[src/rtl/cf_fft_1024_8_mux_sched.sv]
// Stage/bank sequencer for the 1024-point FFT 4:1 bank-select mux: walks every stage per frame.
// Optional build macro CF_FFT_SCHED_ROTATE_EN rotates the bank select by one per stage.
module cf_fft_1024_8_mux_sched #(
    parameter int LOG_POINTS = 10,
    parameter int NUM_STAGES = 10,
    parameter int GAP_CYCLES = 4
) (
    input  logic                  clock_c,
    input  logic                  reset_i,
    input  logic                  enable_i,
    input  logic                  sync_i,
    output logic [1:0]            sel_o,
    output logic [LOG_POINTS-3:0] addr_o,
    output logic [3:0]            stage_o,
    output logic                  valid_o,
    output logic                  last_o,
    output logic                  busy_o,
    output logic                  done_o,
    output logic [1:0]            dbg_state
);

    localparam logic [3:0] LAST_STAGE = 4'(NUM_STAGES - 1);
    localparam logic [7:0] GAP_LAST   = (GAP_CYCLES == 0) ? 8'd0 : 8'(GAP_CYCLES - 1);

    typedef enum logic [1:0] {
        IDLE = 2'd0,
        RUN  = 2'd1,
        GAP  = 2'd2,
        DONE = 2'd3
    } state_t;

    state_t                state, state_nxt;
    logic [LOG_POINTS-1:0] cnt, cnt_nxt;
    logic [3:0]            stage, stage_nxt;
    logic [7:0]            gcnt, gcnt_nxt;
    logic                  cnt_last;
    logic                  run;
    logic [1:0]            bank;

    assign cnt_last = (cnt == {LOG_POINTS{1'b1}});
    assign run      = (state == RUN);

    // Disabled cycles freeze every register; reset overrides enable.
    always_ff @(posedge clock_c) begin
        if (reset_i) begin
            state <= IDLE;
            cnt   <= '0;
            stage <= '0;
            gcnt  <= '0;
        end else if (enable_i) begin
            state <= state_nxt;
            cnt   <= cnt_nxt;
            stage <= stage_nxt;
            gcnt  <= gcnt_nxt;
        end
    end

    always_comb begin
        state_nxt = state;
        cnt_nxt   = cnt;
        stage_nxt = stage;
        gcnt_nxt  = gcnt;
        case (state)
            IDLE: begin
                if (sync_i) begin
                    state_nxt = RUN;
                    cnt_nxt   = '0;
                    stage_nxt = '0;
                    gcnt_nxt  = '0;
                end
            end
            RUN: begin
                // cnt wraps to zero naturally on the stage's last sample.
                cnt_nxt = cnt + 1'b1;
                if (cnt_last) begin
                    if (stage == LAST_STAGE) begin
                        state_nxt = DONE;
                    end else if (GAP_CYCLES > 0) begin
                        state_nxt = GAP;
                        gcnt_nxt  = '0;
                    end else begin
                        stage_nxt = stage + 1'b1;
                    end
                end
            end
            GAP: begin
                gcnt_nxt = gcnt + 1'b1;
                if (gcnt == GAP_LAST) begin
                    state_nxt = RUN;
                    stage_nxt = stage + 1'b1;
                    cnt_nxt   = '0;
                end
            end
            DONE: begin
                state_nxt = IDLE;
                cnt_nxt   = '0;
                stage_nxt = '0;
            end
            default: begin
                state_nxt = IDLE;
            end
        endcase
    end

`ifdef CF_FFT_SCHED_ROTATE_EN
    assign bank = cnt[1:0] + stage[1:0];
`else
    assign bank = cnt[1:0];
`endif

    // valid_o qualifies sel_o/addr_o/stage_o/last_o; there is no backpressure,
    // the datapath consumes a sample on every cycle where valid_o is high.
    assign sel_o     = run ? bank : 2'b00;
    assign addr_o    = run ? cnt[LOG_POINTS-1:2] : '0;
    assign stage_o   = stage;
    assign valid_o   = run & enable_i;
    assign last_o    = run & cnt_last;
    assign busy_o    = (state != IDLE);
    assign done_o    = (state == DONE) & enable_i;
    assign dbg_state = state;

endmodule

[config.mk]
export PLATFORM = asap7
export DESIGN_NAME = cf_fft_1024_8_mux_sched
export DESIGN_NICKNAME = d
export VERILOG_FILES = /design/src/rtl/cf_fft_1024_8_mux_sched.sv
export SDC_FILE = /design/constraint.sdc
export NUM_CORES = 1
export LEC_CHECK = 0
export ABC_AREA = 1
export BUFFER_PORTS_ARGS = -buffer_cell BUFx4_ASAP7_75t_R
export CORE_UTILIZATION = 50
export CORNER = BC
export DETAILED_ROUTE_END_ITERATION = 12
export PLACE_DENSITY = 0.74
export SKIP_LAST_GASP = 1
export SLEW_MARGIN = 20
export SYNTH_ARGS = -nofsm -noshare
export SYNTH_HDL_FRONTEND = slang
export SYNTH_SLANG_ARGS = --single-unit
[constraint.sdc]
# times in ps, capacitances in fF
create_clock -name clock_c -period 180 [get_ports clock_c]
set_input_delay 27 -clock clock_c [delete_from_list [all_inputs] [get_ports clock_c]]
set_output_delay 27 -clock clock_c [all_outputs]
set_load 1 [all_outputs]
==> key figures, run 1 <==
Setup path
  • Startpoint types: flop
  • CP endpoint kind: output pin
  • Origin of the critical flop-to-flop path: dbg_state[0]$_SDFFE_PP0P_
  • Worst Path Max Fanout: 4
  • Required time at the worst-slack endpoint: 153 ps
  • Worst setup startpoint: dbg_state[0]$_SDFFE_PP0P_
  • CP Class: flop to output pin
  • CP arrival: 160 ps

Global routing
  • Global-route wire length before repair: 892 µm
  • Global Route Usage Sum: 7.82%
  • Vias in the first global route: 2,044
  • Largest net degree at the start of global routing: 17
  • Grt ovf: 0

CTS
  • Worst-Skew Late Latency: 37 ps
  • CTS Root Cell: BUFx2
  • H-Tree Depth: 1
  • Clock Tree Buf Depth: 2
  • Clock sinks: 24
  • Total CTS buffers: 3
  • Clk slew on worst S/H paths: 32 ps
  • CTS tree: built
  • # hold bufs at CTS: 0

Place
  • PortBufs: 23
  • DP Wirelength: 402 µm
  • Placer congestion estimate: 0.519
  • Post-Place Cells: 326

Timing
  • Worst slew margin: 76.5%
  • Final Hold Fails: 0
  • Max Slew Vio Count: 0
  • Fmax: 5340 MHz
  • Actual slew at the worst max-slew pin: 75.2 ps
  • Final Setup Violations: 11
  • Clock skew: 3.46 ps
  • Fin crit share: 104%
  • Final min period: 187 ps
  • RSZ-0062 raised after global routing: yes
  • Worst setup margin: -7.18 ps

Floorplanning
  • Die X: 9.29 µm
  • Die ar.: 86.3 µm²
  • Starting density of the core: 52.3%
  • Row cnt: 26
  • Core area: 50.8 µm²
  • Io pins: 24
  • Die H: 9.29 µm

Logic synthesis
  • Synth warnings: 1
  • Syn Area/Cell: 0.117 µm²
  • Most area-consuming cells after synthesis: DFFHQNx1 26%, NOR2x1 13%, AOI21x1 13%
  • Mapped Area: 26.6 µm²
  • Synth cell types: 21
  • Synth area leader: DFFHQNx1
  • Flops & latches, synth: 24
  • Post-synth top area share: 26.3%
  • Seq/Total Area, Yosys: 26.3%
  • Synthesized Nets: 232
  • Cell count after synthesis: 228

Power and ir drop
  • Seq pwr share: 45.3%
  • Worst vdd ir: 3.96 mV
  • Internal power: 0.305 mW
  • Total power: 0.458 mW
  • P_leak: 25.1 nW
  • Switching power share of the total: 33.3%
  • Clock power share: 22.1%
  • Pwr per Cell Area: 12,800 nW/µm²
  • Sw power: 0.153 mW
  • Comb pwr share: 32.6%

Layout
  • Fraction of layout cells with a size suffix above 1: 38.2%
  • Antenna cells: 0
  • Commonest non-fill, non-tap cells in the layout: 43 x BUFx3, 37 x NOR2x1, 29 x AOI21x1
  • Fin nets: 306
  • Area delta synth->final: 34.5%
  • Layout Cells excl Fill: 353
  • Layout filler cell count: 265
  • Commonest non-fill, non-tap cell in the layout: BUFx3

Routing
  • M2 Routed Length: 195 µm
  • DRT Pass-1 Iters: 2
  • DR WL M4: 40 µm
  • Drt wl/cell: 1.49 µm
  • Antenna-violating nets left: 0
  • DRT iter0 DRCs: 24
  • Post-Route WL: 525 µm
  • Vias post-DR: 2,085
  • Drt drc: 0
  • Via density: 5.91
  • M3 Routed Length: 281 µm

Worst hold path
  • Worst Hold Class: input port to flop
  • HP Start: reset_i

Run status
  • Failing checks: setup timing
  • Status: finished with violations

Job
  • Maxcap violations: 0
cell type report:
cell class                      count  area (µm²)  share of cell area (%)
Multi-Input combinational cell    167        18.0                    50.3
Timing Repair Buffer               75        7.44                    20.8
Sequential cell                    24        7.04                    19.7
Clock buffer                        4       0.335                   0.938
Tap cell                           52        1.52                    4.24
Inverter                           31        1.44                    4.04
layer usage:
metal  share of wire (%)  vias to the layer above  GRT usage [%]
M1                     -                      879              -
M2                    37                     1106           16.5
M3                    54                       85           17.5
M4                   7.6                       15           1.92
M5                   1.5                        0           1.57
M6                     0                        0              0
M7                     0                        -              0
power by group through the flow:
stage	combinational (mW)	sequential, mW	clock [mW]
2_1_floorplan	0.0816	0.217	0
3_3_place_gp	0.115	0.216	0
3_5_place_dp	0.115	0.217	0
4_1_cts	0.133	0.207	0.102
5_1_grt	0.155	0.207	0.108
6_report	0.149	0.207	0.101
flip-flops by register name (all words and copies together) (netlist names):
signal / count
gcnt: 8
stage_o: 4
dbg_state: 2
cnt: 10
through the flow:
stage | TNS, ps | area (µm²) | util (%) | hold slack (ps) | setup WS, ps
floorplan | -113 | 26.7 | - | 42.9 | -13.2
global placement | 0 | 32.6 | 64.2 | 52.0 | 8.03
detailed placement | 0 | 32.6 | 64.2 | 52.7 | 6.41
CTS | -55.8 | 34.7 | 68.3 | 24.9 | -5.47
global route | -140 | 35.8 | 70.4 | 25.3 | -12.2
finish | -60.9 | 35.8 | 70.4 | 25.3 | -7.18
cells by family (layout without fill, tap and decap cells):
family          Yosys count  after routing  share of synthesized area (%)
flops                    24             24                           26.3
compound gates           63             63                           26.0
xor+xnor                  4              4                           2.41
simple gates            100            100                           38.1
buf+inv                  37            110                           7.13
worst max-delay path, cell delays in order, from the launching register on:
cell      delay, ps
DFFHQNx2         51
INVx3            11
NAND2x2          10
NOR2x1           11
AND3x1           23
BUFx4f           15
repair_timing:
item                                    4_1_cts  5_1_grt
gates resized for setup                       9       12
endpoints found under the setup margin       13       32
endpoints found under the hold margin         0        0
pin swaps                                     8       21
setup buffers                                16        7
final timing paths:
check / to / slack (ps) / cells after the start
setup / recovery: last_o / -7 / 5
hold / removal: stage_o[2]$_SDFFE_PP0P_ / 25 / 3
setup reg to reg: stage_o[3]$_SDFFE_PP0P_ / -4 / 8
hold reg to reg: gcnt[7]$_SDFFE_PP0P_ / 54 / 3
synth_stat cells:
cell / number
OAI21x1: 15
INVx1: 27
DFFHQNx1: 24
NAND2x1: 28
INVx3: 1
INVx2: 3
BUFx2: 4
NOR2x1: 39
AO21x1: 11
NAND3x1: 9
AND4x1: 1
XOR2x2: 4
OA21x2: 8
AND2x2: 4
AND3x1: 6
AOI21x1: 29
BUFx3: 2
OR4x1: 2
NOR2x2: 4
NAND2x2: 4
NOR3x1: 3
Note: power is estimated with default switching activity, not from simulation.
==> run 2, diff against run 1 <==
--- a/config.mk
+++ b/config.mk
@@ -6,11 +6,12 @@
 export NUM_CORES = 1
 export LEC_CHECK = 0
 export ABC_AREA = 1
-export BUFFER_PORTS_ARGS = -buffer_cell BUFx4_ASAP7_75t_R
+export BUFFER_PORTS_ARGS = -buffer_cell BUFx2_ASAP7_75t_R
 export CORE_UTILIZATION = 50
 export CORNER = BC
+export CTS_BUF_LIST = BUFx8_ASAP7_75t_R
 export DETAILED_ROUTE_END_ITERATION = 12
-export PLACE_DENSITY = 0.74
+export PLACE_DENSITY = 0.72
 export SKIP_LAST_GASP = 1
 export SLEW_MARGIN = 20
 export SYNTH_ARGS = -nofsm -noshare
==> constraint.sdc (replaced) <==
# times in ps, capacitances in fF
create_clock -name clock_c -period 240 [get_ports clock_c]
set_input_delay 36 -clock clock_c [delete_from_list [all_inputs] [get_ports clock_c]]
set_output_delay 36 -clock clock_c [all_outputs]
set_load 1 [all_outputs]
==> key figures, run 2 (synthesized netlist as in run 1, its figures left out) <==
Routing
  • DRT iter0 DRCs: 19
  • Drt wl/cell: 1.51 µm
  • Antenna-violating nets left: 0
  • Vias post-DR: 1,843
  • DR WL M4: 29 µm
  • Via density: 6.02
  • DRT Pass-1 Iters: 4
  • M3 Routed Length: 227 µm
  • Post-Route WL: 461 µm
  • M2 Routed Length: 191 µm
  • Drt drc: 0

CTS
  • CTS tree: built
  • H-Tree Depth: 1
  • # hold bufs at CTS: 0
  • Worst-Skew Late Latency: 36 ps
  • Total CTS buffers: 3
  • CTS Root Cell: BUFx8
  • Setup Fix Bufs, Post-CTS: 0
  • Clock sinks: 24
  • Clk slew on worst S/H paths: 14 ps
  • Post-CTS Resized: 0
  • Clock Tree Buf Depth: 2

Layout
  • Max FFs per register: 10
  • Layout Cells excl Fill: 306
  • Final core occ: 59.9%
  • FF/Latch Area: 7.00 µm²
  • Fraction of layout cells with a size suffix above 1: 23.6%
  • Area delta synth->final: 14.5%
  • Layout filler cell count: 316
  • Top reg by flops: cnt
  • Commonest non-fill, non-tap cells in the layout: 39 x NOR2x1, 29 x AOI21x1, 28 x NAND2x1
  • Commonest non-fill, non-tap cell in the layout: NOR2x1
  • Fin nets: 259
  • Final Cell Area: 30.4 µm²
  • Area of the multi-input gates: 17.7 µm²
  • Antenna cells: 0

Floorplanning
  • Core area: 50.8 µm²
  • Starting density of the core: 52.3%
  • Die H: 9.29 µm
  • Io pins: 24
  • Die X: 9.29 µm
  • Die ar.: 86.3 µm²
  • Row cnt: 26

Power and ir drop
  • Seq pwr share: 44.8%
  • Worst vdd ir: 3.55 mV
  • Pwr per Cell Area: 11,700 nW/µm²
  • Switching power share of the total: 30.1%
  • P_leak: 17.7 nW
  • Clock power share: 35.6%
  • Internal power: 0.249 mW
  • Total power: 0.357 mW
  • Comb pwr share: 19.6%
  • Sw power: 0.107 mW

Timing
  • Worst slew margin: 76.5%
  • Setup TNS: 0 ps
  • Final Hold Fails: 0
  • Final min period: 233 ps
  • Max Slew Vio Count: 0
  • RSZ-0062 raised after global routing: no
  • Fin crit share: 97.2%
  • Final Setup Violations: 0
  • Clock skew: 2.16 ps
  • Fmax: 4290 MHz
  • Actual slew at the worst max-slew pin: 75.2 ps

Setup path
  • CP endpoint kind: output pin
  • CP arrival: 197 ps
  • Worst Path Max Fanout: 11
  • CP Class: flop to output pin
  • Crit path cell chain: NAND2x2, BUFx3, NOR2x1, BUFx2
  • Required time at the worst-slack endpoint: 204 ps
  • Slowest Stage Delay on Critical Path: 64 ps
  • Slowest CP cell: DFFHQNx1
  • Startpoint types: flop

Place
  • Post-placement cell area: 29.7 µm²
  • PortBufs: 23
  • Post-Place Cells: 302
  • Placer congestion estimate: 0.521
  • DP Wirelength: 362 µm

Global routing
  • Global-route wire length before repair: 784 µm
  • Vias in the first global route: 1,821
  • Global Route Usage Sum: 6.99%
  • Largest net degree at the start of global routing: 17
  • Grt ovf: 0

Worst hold path
  • Worst Hold Class: input port to flop

Job
  • Maxcap violations: 0

Run status
  • Status: finished, final reports clean
-- run 2: changes by cell type in the layout (fill, tap and decap cells not counted), moves of 3 or more --
| cell | before | now |
|---|---|---|
| BUFx3 | 43 | 5 |
| BUFx2 | 3 | 23 |
| BUFx4 | 20 | 0 |
| BUFx6f | 8 | 0 |
| BUFx4f | 5 | 0 |
| BUFx8 | 0 | 4 |
| DFFHQNx1 | 21 | 24 |
| DFFHQNx2 | 3 | 0 |
-- run 2: stage by stage --
stage / hold WS, ps / worst slack [ps]
CTS: 33.7 / 8.03
global placement: 51.8 / 28.7
detailed placement: 52.3 / 30.2
global route: 34.9 / 1.01
finish: 32.6 / 6.76
floorplan: 50.3 / 34.7
-- run 2: area by class of cell --
type	instances	area share, %
clock buffers	4	2.30
inverters	31	4.69
multi-input cells	167	58.1
flip-flops and latches	24	23.0
well taps	52	4.98
repair buffers	28	6.94
-- run 2: critical path, delay by kind of cell, from the launching register on --
kind          cells  cell delay, ps
flops             1              64
simple gates      2              49
buf+inv           2              45
-- run 2: power by group through the flow --
| stage | registers, mW | clock network [mW] | logic [mW] |
|---|---|---|---|
| after floorplan | 0.162 | 0 | 0.0601 |
| after global placement | 0.165 | 0 | 0.0700 |
| after detailed placement | 0.165 | 0 | 0.0705 |
| after CTS | 0.160 | 0.129 | 0.0707 |
| after global routing | 0.160 | 0.132 | 0.0733 |
| final | 0.160 | 0.127 | 0.0701 |
-- run 2: path summary, 6_finish.rpt --
path	start	to	slack, ps	depth (start not counted)
worst max-delay path	dbg_state[1]$_SDFFE_PP0P_	sel_o[0]	7	4
worst min-delay path	reset_i	stage_o[2]$_SDFFE_PP0P_	33	3
worst max register to register	dbg_state[1]$_SDFFE_PP0P_	gcnt[3]$_SDFFE_PP0P_	31	7
worst min register to register	cnt[9]$_SDFFE_PP0P_	cnt[9]$_SDFFE_PP0P_	53	3
-- run 2: layer usage --
layer / share of wire [%] / global-route usage (%)
M7: 0 / 0
M6: 0 / 0
M5: 2.6 / 2.01
M4: 6.3 / 2.11
M3: 49 / 14.1
M2: 41 / 15.6
==> run 3, diff against run 2 <==
--- a/config.mk
+++ b/config.mk
@@ -12,6 +12,7 @@
 export CTS_BUF_LIST = BUFx8_ASAP7_75t_R
 export DETAILED_ROUTE_END_ITERATION = 12
 export PLACE_DENSITY = 0.72
+export RECOVER_POWER = 25
 export SKIP_LAST_GASP = 1
 export SLEW_MARGIN = 20
 export SYNTH_ARGS = -nofsm -noshare
==> key figures, run 3 (synthesized netlist as in run 1, its figures left out) <==
Timing
  • Final Setup Violations: 0
  • Fin crit share: 97.2%
  • Final min period: 233 ps
  • Max Slew Vio Count: 0
  • Final Hold Fails: 0
  • Worst slew margin: 76.5%
  • Clock skew: 2.16 ps
  • Fmax: 4290 MHz
  • Setup TNS: 0 ps
  • Final hold slack: 32.6 ps
  • Actual slew at the worst max-slew pin: 75.2 ps
  • RSZ-0062 raised after global routing: no

Layout
  • Layout Cells excl Fill: 306
  • Max FFs per register: 10
  • Area delta synth->final: 14.5%
  • Top reg by flops: cnt
  • Fin nets: 259
  • Layout filler cell count: 316
  • Antenna cells: 0
  • Fraction of layout cells with a size suffix above 1: 23.2%
  • Commonest non-fill, non-tap cell in the layout: NOR2x1
  • Commonest non-fill, non-tap cells in the layout: 39 x NOR2x1, 29 x AOI21x1, 28 x INVx1, 28 x NAND2x1, 24 x DFFHQNx1

Floorplanning
  • Die H: 9.29 µm
  • Die X: 9.29 µm
  • Die ar.: 86.3 µm²
  • Starting density of the core: 52.3%
  • Row cnt: 26
  • Io pins: 24
  • Core area: 50.8 µm²

Routing
  • Post-Route WL: 461 µm
  • DR WL M4: 29 µm
  • Vias post-DR: 1,843
  • M3 Routed Length: 227 µm
  • Drt drc: 0
  • DRT Pass-1 Iters: 4
  • Antenna-violating nets left: 0
  • Via density: 6.02
  • Drt wl/cell: 1.51 µm
  • M2 Routed Length: 191 µm
  • DRT iter0 DRCs: 19

Setup path
  • CP endpoint kind: output pin
  • CP arrival: 197 ps
  • Worst Path Max Fanout: 11
  • CP Class: flop to output pin
  • Startpoint types: flop
  • Required time at the worst-slack endpoint: 204 ps
  • Worst reg-to-reg path cell count: 7

Run status
  • Status: finished, final reports clean

CTS
  • Clock sinks: 24
  • # hold bufs at CTS: 0
  • H-Tree Depth: 1
  • Setup Fix Bufs, Post-CTS: 0
  • CTS Root Cell: BUFx8
  • Post-CTS Resized: 0
  • Worst-Skew Late Latency: 36 ps
  • Clock Tree Buf Depth: 2
  • CTS tree: built
  • Total CTS buffers: 3
  • Clk slew on worst S/H paths: 14 ps

Power and ir drop
  • Total power: 0.356 mW
  • Pwr per Cell Area: 11,700 nW/µm²
  • P_leak: 17.7 nW
  • Worst vdd ir: 3.55 mV

Global routing
  • Largest net degree at the start of global routing: 17
  • Global-route wire length before repair: 784 µm
  • Grt ovf: 0
  • Vias in the first global route: 1,821
  • Global Route Usage Sum: 6.99%

Job
  • Maxcap violations: 0

Place
  • Post-Place Cells: 302
  • DP Wirelength: 362 µm
  • Placer congestion estimate: 0.521
  • PortBufs: 23

Worst hold path
  • Worst Hold Class: input port to flop
  • Hold depth: 3
==> run 3: layout make-up <==
type                       instances  area, µm²  share of cell area, %
multi-input combinational        167       17.7                   58.1
sequential                        24       7.00                   23.0
timing repair buffer              28       2.11                   6.95
tap                               52       1.52                   4.98
inverter                          31       1.41                   4.65
clock buffer                       4      0.700                   2.30
==> run 3: critical path, stage by stage (launching register included) <==
cell and delay (ps):
DFFHQNx1 64, NAND2x2 39, BUFx3 29, NOR2x1 9
BUFx2 16
==> run 3: per-stage QoR <==
| stage | setup WS [ps] | cell area, µm² | util, % |
|---|---|---|---|
| floorplan | 34.7 | 26.6 | - |
| global placement | 28.7 | 29.7 | 58.6 |
| detailed placement | 30.2 | 29.7 | 58.6 |
| CTS | 8.03 | 30.4 | 59.9 |
| global route | 1.01 | 30.4 | 59.9 |
| finish | 6.76 | 30.4 | 59.9 |
==> run 3: final timing paths <==
| path | startpoint | endpoint | slack, ps |
|---|---|---|---|
| hold / removal | reset_i | stage_o[2]$_SDFFE_PP0P_ | 33 |
| hold reg to reg | cnt[9]$_SDFFE_PP0P_ | cnt[9]$_SDFFE_PP0P_ | 53 |
| setup / recovery | dbg_state[1]$_SDFFE_PP0P_ | sel_o[0] | 7 |
| setup reg to reg | dbg_state[1]$_SDFFE_PP0P_ | gcnt[3]$_SDFFE_PP0P_ | 31 |
==> run 3: layer usage <==
metal | GRT usage [%] | vias to the layer above | part of all wire (%)
M7 | 0 | - | 0
M6 | 0 | 0 | 0
M5 | 2.01 | 0 | 2.6
M4 | 2.11 | 15 | 6.3
M3 | 14.1 | 78 | 49
M2 | 15.6 | 965 | 41
M1 | - | 785 | -
==> run 3: report_power, final <==
group | internal [mW] | switching [mW] | total, mW
sequential | 0.154 | 0.00564 | 0.160
combinational | 0.0197 | 0.0501 | 0.0698
clock | 0.0755 | 0.0513 | 0.127
